$ cat config.mk
export PLATFORM = ihp-sg13g2
export DESIGN_NAME = branch_resolve_ctrl
export DESIGN_NICKNAME = d
export VERILOG_FILES = /design/src/rtl/control_unit_types_pkg.sv /design/src/rtl/bpq_fifo.sv /design/src/rtl/branch_resolve_ctrl.sv
export SDC_FILE = /design/constraint.sdc
export NUM_CORES = 1
export LEC_CHECK = 0
export ABC_AREA = 1
export BUFFER_PORTS_ARGS = -buffer_cell sg13g2_buf_2
export CAP_MARGIN = 5
export CORE_MARGIN = 20
export CORE_UTILIZATION = 50
export DETAILED_ROUTE_END_ITERATION = 12
export GPL_ROUTABILITY_DRIVEN = 0
export PLACE_DENSITY = 0.8
export SETUP_SLACK_MARGIN = 0.3
export SLEW_MARGIN = 20
export SYNTH_ARGS = -nofsm -noshare
export SYNTH_HDL_FRONTEND = slang
export SYNTH_SLANG_ARGS = --single-unit
$ cat constraint.sdc
create_clock -name CLK -period 3.85 [get_ports CLK]
set_input_delay 0.77 -clock CLK [delete_from_list [all_inputs] [get_ports CLK]]
set_output_delay 0.77 -clock CLK [all_outputs]
set_load 0.05 [all_outputs]
$ cat src/rtl/control_unit_types_pkg.sv
// Shared types for the branch-predictor sequencing controller.
//   bpq_entry_t    : one in-flight prediction, {predictor index, predicted direction}
//   bpctrl_state_t : controller FSM state
//   BPQ_DEPTH      : default in-flight queue depth
package control_unit_types_pkg;

   localparam int BPQ_DEPTH = 4;

   typedef struct packed {
      logic [1:0] index;
      logic       pred;
   } bpq_entry_t;

   typedef enum logic {
      RUN     = 1'b0,
      RECOVER = 1'b1
   } bpctrl_state_t;

endpackage

$ cat src/rtl/bpq_fifo.sv
// In-flight prediction queue: synchronous-write circular buffer of bpq_entry_t.
// Ports:
//   CLK, RST  : clock, asynchronous active-high reset
//   push      : write push_data at the tail (ignored when full)
//   push_data : entry to write
//   pop       : drop the head entry (ignored when empty)
//   clear     : empty the queue; takes priority over push and pop
//   full, empty, count : occupancy status from registered state
//   head      : entry at the head (undefined content when empty)
module bpq_fifo
   import control_unit_types_pkg::*;
#(
   parameter int DEPTH = BPQ_DEPTH,
   localparam int PW = $clog2(DEPTH)
) (
   input  logic          CLK,
   input  logic          RST,
   input  logic          push,
   input  bpq_entry_t    push_data,
   input  logic          pop,
   input  logic          clear,
   output logic          full,
   output logic          empty,
   output logic [PW:0]   count,
   output bpq_entry_t    head
);

   bpq_entry_t    mem_q [DEPTH];
   logic [PW-1:0] head_q, head_d;
   logic [PW-1:0] tail_q, tail_d;
   logic [PW:0]   count_q, count_d;
   logic          do_push;
   logic          do_pop;

   assign full  = (count_q == (PW+1)'(DEPTH));
   assign empty = (count_q == '0);
   assign count = count_q;
   assign head  = mem_q[head_q];

   // Push is gated on registered full only; a same-cycle pop never makes room.
   assign do_push = push && !full && !clear;
   assign do_pop  = pop && !empty && !clear;

   always_comb begin
      head_d  = head_q;
      tail_d  = tail_q;
      count_d = count_q;
      if (clear) begin
         head_d  = '0;
         tail_d  = '0;
         count_d = '0;
      end else begin
         if (do_push) tail_d = tail_q + 1'b1;
         if (do_pop)  head_d = head_q + 1'b1;
         count_d = count_q + (PW+1)'(do_push) - (PW+1)'(do_pop);
      end
   end

   always_ff @(posedge CLK or posedge RST) begin
      if (RST) begin
         head_q  <= '0;
         tail_q  <= '0;
         count_q <= '0;
      end else begin
         head_q  <= head_d;
         tail_q  <= tail_d;
         count_q <= count_d;
      end
   end

   // Storage needs no reset: entries are only read while counted as valid.
   always_ff @(posedge CLK) begin
      if (do_push) mem_q[tail_q] <= push_data;
   end

endmodule

$ cat src/rtl/branch_resolve_ctrl.sv
// Branch-resolution sequencing controller for the 4-entry branch predictor.
// Records IF predictions in an in-flight queue, pairs MEM resolutions with the
// oldest prediction, trains the predictor, and flags/recovers from mispredicts.
// Ports:
//   CLK, RST                    : clock, asynchronous active-high reset
//   if_valid, if_index, pr_result : IF-stage prediction being consumed
//   alloc_ok                    : IF may allocate this cycle
//   mm_valid, mm_taken          : MEM-stage branch resolution
//   mm_index                    : predictor index of the queue head (0 when empty)
//   flush_all                   : external pipeline flush, empties the queue
//   upd_en, upd_index, upd_taken: registered training strobe
//   mispredict                  : registered redirect pulse
//   inflight                    : queue occupancy
//   proto_err                   : sticky, resolution seen with empty queue
//   stat_branches, stat_mispred : saturating counters
// Build option: define BPCTRL_STATS_EN to build the statistics counters;
// otherwise the stat ports are tied to 0.
//
// state   | meaning
// RUN     | normal operation, IF may allocate while the queue has room
// RECOVER | one cycle after a mispredict, IF allocation blocked
module branch_resolve_ctrl
   import control_unit_types_pkg::*;
#(
   parameter int DEPTH = BPQ_DEPTH,
   localparam int PW = $clog2(DEPTH)
) (
   input  logic          CLK,
   input  logic          RST,
   input  logic          if_valid,
   input  logic [1:0]    if_index,
   input  logic          pr_result,
   output logic          alloc_ok,
   input  logic          mm_valid,
   input  logic          mm_taken,
   output logic [1:0]    mm_index,
   input  logic          flush_all,
   output logic          upd_en,
   output logic [1:0]    upd_index,
   output logic          upd_taken,
   output logic          mispredict,
   output logic [PW:0]   inflight,
   output logic          proto_err,
   output logic [15:0]   stat_branches,
   output logic [15:0]   stat_mispred
);

   bpctrl_state_t state_q, state_d;
   logic          upd_en_q, upd_en_d;
   logic [1:0]    upd_index_q, upd_index_d;
   logic          upd_taken_q, upd_taken_d;
   logic          mispredict_q, mispredict_d;
   logic          proto_err_q, proto_err_d;

   logic          q_full, q_empty;
   bpq_entry_t    q_head;
   logic          resolve, mismatch, push, clear;

   assign alloc_ok = (state_q == RUN) && !q_full;
   assign resolve  = mm_valid && !q_empty;
   assign mismatch = resolve && (mm_taken != q_head.pred);
   // Allocations coinciding with a mispredict or flush are wrong-path.
   assign push     = if_valid && alloc_ok && !mismatch && !flush_all;
   assign clear    = mismatch || flush_all;
   assign mm_index = q_empty ? 2'b00 : q_head.index;

   bpq_fifo #(.DEPTH(DEPTH)) u_bpq (
      .CLK       (CLK),
      .RST       (RST),
      .push      (push),
      .push_data ({if_index, pr_result}),
      .pop       (resolve),
      .clear     (clear),
      .full      (q_full),
      .empty     (q_empty),
      .count     (inflight),
      .head      (q_head)
   );

   always_comb begin
      state_d      = state_q;
      upd_en_d     = resolve;
      upd_index_d  = upd_index_q;
      upd_taken_d  = upd_taken_q;
      mispredict_d = mismatch;
      proto_err_d  = proto_err_q || (mm_valid && q_empty);
      if (resolve) begin
         upd_index_d = q_head.index;
         upd_taken_d = mm_taken;
      end
      case (state_q)
         RUN:     if (mismatch) state_d = RECOVER;
         RECOVER: state_d = RUN;
         default: state_d = RUN;
      endcase
   end

   always_ff @(posedge CLK or posedge RST) begin
      if (RST) begin
         state_q      <= RUN;
         upd_en_q     <= 1'b0;
         upd_index_q  <= 2'b00;
         upd_taken_q  <= 1'b0;
         mispredict_q <= 1'b0;
         proto_err_q  <= 1'b0;
      end else begin
         state_q      <= state_d;
         upd_en_q     <= upd_en_d;
         upd_index_q  <= upd_index_d;
         upd_taken_q  <= upd_taken_d;
         mispredict_q <= mispredict_d;
         proto_err_q  <= proto_err_d;
      end
   end

   assign upd_en     = upd_en_q;
   assign upd_index  = upd_index_q;
   assign upd_taken  = upd_taken_q;
   assign mispredict = mispredict_q;
   assign proto_err  = proto_err_q;

`ifdef BPCTRL_STATS_EN
   logic [15:0] stat_branches_q, stat_branches_d;
   logic [15:0] stat_mispred_q, stat_mispred_d;

   always_comb begin
      stat_branches_d = stat_branches_q;
      stat_mispred_d  = stat_mispred_q;
      if (resolve && (stat_branches_q != 16'hFFFF)) stat_branches_d = stat_branches_q + 16'd1;
      if (mismatch && (stat_mispred_q != 16'hFFFF)) stat_mispred_d = stat_mispred_q + 16'd1;
   end

   always_ff @(posedge CLK or posedge RST) begin
      if (RST) begin
         stat_branches_q <= '0;
         stat_mispred_q  <= '0;
      end else begin
         stat_branches_q <= stat_branches_d;
         stat_mispred_q  <= stat_mispred_d;
      end
   end

   assign stat_branches = stat_branches_q;
   assign stat_mispred  = stat_mispred_q;
`else
   assign stat_branches = 16'h0000;
   assign stat_mispred  = 16'h0000;
`endif

endmodule
# --- After elaboration in Yosys (flattened, before gate mapping) ---
# Memories as Yosys holds them, arrays and structs flattened.
# Index checks and enable logic that the tools add are counted.
classes:
  n_addsub: 4
  n_eq_ne: 2
  mux: 10
  n_bitwise: 1
  n_reduce_logical: 21
ops:
  columns: ["operator", "count"]
  rows:
  - ["$logic_and 1x1->1", 11]
  - ["$mux 2", 5]
  - ["$logic_not 1->1", 5]
  - ["$add 2x1->2 const B", 2]
  - ["$reduce_bool 2->1", 2]
  - ["$add 3x1->3", 1]
  - ["$eq 3x3->1 const B", 1]
  - ["$logic_not 3->1", 1]
  - ["$mux 1", 3]
  - ["$mux 3", 1]
  - ["$sub 3x1->3", 1]
  - ["$logic_or 1x1->1", 2]
  - ["$pmux 1 s2", 1]
  - ["$ne 1x1->1", 1]
  - ["$not 1->1", 1]
totals:
  reg_bits: 14
  ram_bits: 12
  in_bits: 9
  out_inout_bits: 44
  mem_count: 1
mem_list:
  columns: ["memory", "depth", "word_bits", "rd", "rd_ports_with_merged_regs", "wr", "line", "rtl"]
  rows:
  - ["u_bpq.mem_q", 4, 3, 1, 0, 1, "bpq_fifo.sv:28", "bpq_entry_t mem_q [DEPTH];"]

# --- Longest topological paths before layout ---
logic_depth:
  word_depth: 12
  ltp_mapped: 13
  ltp_nobuf: 13

# --- Modules after synthesis ---
# Synthesis repeated with hierarchy kept, for this count alone.
hier_totals:
  cells_unflattened: 181
  area_unflattened_um2: 2567.3
by_module_without_submodules:
  columns: ["module", "instances", "cells_each", "area_each_um2"]
  rows:
  - ["bpq_fifo", 1, 118, 1778.0]
  - ["branch_resolve_ctrl", 1, 63, 789.3]

# --- Least setup slack after synthesis ---
# No wires, ideal clock.
synth_path:
  path_type: "input port to flip-flop"
  from: "input mm_valid"
  to: "register u_bpq.count_q[2] (netlist: u_bpq.count[2])"
  setup_ns: 0.118
  t_arrival_ns: 1.539
  required_time_ns: 3.732
  path_slack_ns: 2.193
  cell_stages: 9
  path_buffers: 0
  cell_sequence: "inv_1 > nor2_2 > nand4_1 > nor2_1 > xnor2_1 > nand2_2 > nand2_2 > nand2b_2 > nor2b_2"
synth_between:
  elab_chain_cells: 10
  elab_cells_between_ends: 14
  cone_classes: "add/sub (2); mux (1); reduce/logical (11)"
synth_lines:
  columns: ["element", "line", "rtl"]
  rows:
  - ["start: declaration", "branch_resolve_ctrl.sv:34", "input logic mm_valid,"]
  - ["$logic_and 1x1->1 (*)", "branch_resolve_ctrl.sv:60", "assign resolve = mm_valid && !q_empty;"]
  - ["net resolve", "branch_resolve_ctrl.sv:57", "logic resolve, mismatch, push, clear;"]
  - ["$logic_and 1x1->1", "branch_resolve_ctrl.sv:61", "assign mismatch = resolve && (mm_taken != q_head.pred);"]
  - ["$logic_not 1->1", "branch_resolve_ctrl.sv:63", "assign push = if_valid && alloc_ok && !mismatch && !flush_all;"]
  - ["$logic_and 1x1->1 (2 in series)", "branch_resolve_ctrl.sv:63", null]
  - ["$logic_and 1x1->1 (2 in series)", "bpq_fifo.sv:41", "assign do_push = push && !full && !clear;"]
  - ["$add 3x1->3", "bpq_fifo.sv:55", "count_d = count_q + (PW+1)'(do_push) - (PW+1)'(do_pop);"]
  - ["$sub 3x1->3", "bpq_fifo.sv:55", null]
  - ["$mux 3 (*)", "bpq_fifo.sv:48", "if (clear) begin"]
  - ["net u_bpq.count_d[2]", "bpq_fifo.sv:31", "logic [PW:0] count_q, count_d;"]
  - ["end signal: assignment", "bpq_fifo.sv:67", "count_q <= count_d;"]
  - ["end: declaration", "bpq_fifo.sv:31", null]
# The timed path passes the listed nets; every way through them passes the cells marked *.
# A chain may end at the register's enable or synchronous reset.

# --- Final worst setup path ---
layout_path:
  from: "register u_bpq.head_q[0]"
  to: "output mm_index[0]"
layout_between:
  elab_chain_cells: 2
layout_lines:
  columns: ["element", "line", "rtl"]
  rows:
  - ["start: declaration", "bpq_fifo.sv:29", "logic [PW-1:0] head_q, head_d;"]
  - ["start signal: assignment", "bpq_fifo.sv:61", "head_q <= '0;"]
  - ["start signal: assignment", "bpq_fifo.sv:65", "head_q <= head_d;"]
  - ["$mem_v2 4x3", null, null]
  - ["$mux 2", "branch_resolve_ctrl.sv:65", "assign mm_index = q_empty ? 2'b00 : q_head.index;"]
  - ["end: declaration", "branch_resolve_ctrl.sv:36", "output logic [1:0] mm_index,"]
# No other way between the ends.

==> metrics.log <==
INFO  metric clk_transition_reported_paths = around 0.050 ns
INFO  metric numClockSinks = 26
INFO  metric mappedNetlistArea = around 2500 um2
INFO  metric p_sw_share = 34.6%
INFO  metric number_of_gates_resized_after_cts = 0
INFO  metric setup.worst_path.start_class = register
INFO  metric setup_slack = a little over 2 ns
INFO  metric post_synth_inst_count = approximately 180
INFO  metric cts_post_setup_buffers_inserted = 0
INFO  metric min_period = around 1.8 ns
INFO  metric detailed_route_wl = between 4000 and 5000 um
INFO  metric critical_path.slowest_cell = dfrbpq_1
INFO  metric final_cell_mix = tielo, dfrbpq_1, nand2_1
INFO  metric floorplan.initialDensity = between 50% and 60%
INFO  metric vdd.ir_drop.worst = about 0.0025 V
INFO  metric share_seq_of_total_power = a little over half
INFO  metric numPortBuffers = 20
INFO  metric core.rowCount = 18
INFO  metric placed_area = 2790 um2
INFO  metric cts_root_buf = buf_4
INFO  metric path_delay_family = buffers and inverters
INFO  metric post-route-drc-count = 0
INFO  metric route.metal3.wl = ~2100 um
INFO  metric yosys_warn_count = 1
INFO  metric globalRoute.totalOverflow = 0
INFO  metric min_delay_worst_endpoint = state_q
INFO  metric fin_cells = around 210
INFO  metric yosys_register_bits = 26
INFO  metric synth_sequential_area_ratio = between 50% and 60%
INFO  metric setup.worst_path.end_class = output pin
INFO  metric vias_per_cell = roughly 4.9
INFO  metric fmaxAchievable = around 550 MHz
INFO  metric rsz_0062_raised_after_global_routing = false
INFO  metric timing_worst_slew_pin_value = 0.220 ns
INFO  metric synthToLayoutAreaGrowth = 12.9%
INFO  metric fillCellCount = 260
INFO  metric tap-cell-count = 0
INFO  metric finalMaxSlewViolations = 0
INFO  metric mostFrequentLayoutCell = tielo
INFO  metric max-clock-path-buffers = 2
INFO  metric period_utilization_post_route = a little under half
INFO  metric core_area = about 4800 um2
INFO  metric final_antenna_net_count = 0
INFO  metric num_io_pins = 53
INFO  metric drt-pass1-iter-count = 4
INFO  metric hp-class = register to register
INFO  metric whs = approximately 0.27 ns
INFO  metric reg2reg_slack = 2.45 ns
INFO  metric power-per-cell-area = roughly 360 nW/um2
INFO  metric routed_wl_per_cell = about 20 um
INFO  metric worst-path-max-fanout = 8
INFO  metric pin_count_of_the_biggest_net_entering_global_routing = 9
INFO  metric initial_antenna_violation_count = 0
INFO  metric reg2regPathDepth = 12
INFO  metric p_total = roughly 1.0 mW
INFO  metric pwr-share-clk = between 10% and 20%
INFO  metric worstPathCellList = buf_1 > a21oi_1 > o21ai_1 > nand2_1 > nor2_1 > buf_2
INFO  metric crit_buf_inv = 2
INFO  metric relSlewSlack = about nine tenths
INFO  metric count_of_distinct_cell_types_in_the_synthesized_netlist = 23
INFO  metric place.detailed.hpwl = ~3500 um
INFO  metric number_of_max_fanout_violations_in_the_final_report = 0
INFO  metric report.final.setup_viol = 0
INFO  metric drv_cap = 0
INFO  metric post_synth.cell_area_avg = roughly 15 um2
INFO  metric die-area = between 10000 and 15000 um2
INFO  metric reg2reg_to = u_bpq.count[2]
INFO  metric status = finished clean
INFO  metric routedLengthmetal2 = approximately 2100 um
INFO  metric drt_first_iter_violations = 36
INFO  metric leakage = 135 nW
INFO  metric num-nets-final = about 220
INFO  metric critical_path_class = register to output pin
INFO  metric dpl_worst_slack = 1.99 ns
INFO  metric share_of_total_power_in_combinational_logic = between 30 and 40%
INFO  metric n_antenna_cell = 0
INFO  metric cts.hold.buffers_added = 0
INFO  metric netSwitchingPower = between 0.3 and 0.4 mW
INFO  metric grt_usage = between 4 and 5%
INFO  metric cp_data_required_time = 3.08 ns
INFO  metric finish.instance_area = 2870 um2
INFO  metric synthFlopType = dfrbpq_1
INFO  metric dp.cells = roughly 210
INFO  metric vias = between 1000 and 1500
INFO  metric launch_instance_of_the_worst_min_delay_path = state_q
INFO  metric detailroute.wirelength.metal4 = ~15 um
INFO  metric postLayoutCoreUtil = between 50% and 60%
INFO  metric reg2reg_from = u_bpq.head_q[0]
INFO  metric first_global_vias = about 1100
INFO  metric worst_ep_arrival_time = 1.05 ns
INFO  metric total_neg_setup_slack = 0 ns
INFO  metric worst_skew_pair.late_latency = between 0.15 and 0.2 ns
INFO  metric whs_path_depth = 1
INFO  metric die_y = between 100 and 150 um
INFO  metric cts_made_buffers = 5
INFO  metric fin_hold_viols = 0
INFO  metric internal_power = approximately 0.68 mW
INFO  metric finalClockSkew = 0.00387 ns
INFO  metric cts_tree = built
INFO  metric drive_above_1_share = around a fifth
INFO  metric htreeDepth = 2
INFO  metric grt_pass1_wl = between 6000 and 7000 um
INFO  metric slowest_delay = about 0.22 ns
INFO  metric die_width = between 100 and 150 um
## synth_stat cells (3+ instances only)
cell,instances,area share (%)
o21ai_1,20,7.1
nor2b_2,3,1.5
nand3_1,5,1.8
xnor2_1,3,1.7
nor2_2,3,1.3
nor2_1,7,2.0
nand2_1,24,6.9
dfrbpq_1,26,50
a21oi_1,9,3.2
buf_1,32,9.1
nand2_2,9,3.9
inv_1,17,3.6
## worst max-delay path by stage
stage,startpoint,to,slack (ns),depth (start not counted)
3_5_place_dp,mm_valid,u_bpq.count[2],1.99,10
4_1_cts,u_bpq.head_q[0],mm_index[0],2.01,6
2_1_floorplan,mm_valid,u_bpq.count[2],2.19,9
5_1_grt,u_bpq.head_q[0],mm_index[0],1.89,6
3_3_place_gp,mm_valid,u_bpq.count[2],2.06,10
6_report,u_bpq.head_q[0],mm_index[0],2.03,6
## per-layer routing
metal	part of all wire, %	track usage, %	up-vias
Metal5	0	0	-
Metal4	0.35	0	0
Metal3	50	8.64	6
Metal2	50	11.6	451
Metal1	-	-	578
## state kept, by name (all words and copies together) (netlist names)
| name | cells |
|---|---|
| u_bpq.count | 3 |
| proto_err | 1 |
| upd_en | 1 |
| state_q | 1 |
| u_bpq.head_q | 2 |
| u_bpq.mem_q | 12 |
| upd_index | 2 |
| mispredict | 1 |
| upd_taken | 1 |
| u_bpq.tail_q | 2 |
## area by class of cell
class | instances | area [um2] | area share (%)
Clock buffer | 5 | 72.6 | 2.53
Inverter | 19 | 107 | 3.73
Clock inverter | 2 | 10.9 | 0.379
Multi-Input combinational cell | 95 | 891 | 31.0
Tie cell | 44 | 319 | 11.1
Timing Repair Buffer | 22 | 196 | 6.83
Sequential cell | 26 | 1270 | 44.4
## cells by family after synthesis
| family | after synthesis | share of synthesized area (%) |
|---|---|---|
| DFF | 26 | 50.1 |
| and+or+nand+nor | 60 | 21.4 |
| AOI/OAI and AO/OA | 31 | 11.3 |
| buffers and inverters | 52 | 14.3 |
| xor gates and xnor gates | 4 | 2.28 |
| other | 2 | 0.571 |
## power groups by stage
stage | sequential (mW) | combinational, mW | clock, mW
after floorplan | 0.599 | 0.259 | 0
after global placement | 0.554 | 0.371 | 0
after detailed placement | 0.558 | 0.380 | 0
after CTS | 0.552 | 0.382 | 0.108
after global routing | 0.561 | 0.416 | 0.116
final | 0.551 | 0.380 | 0.105
Note: power is estimated with default switching activity, not from simulation.
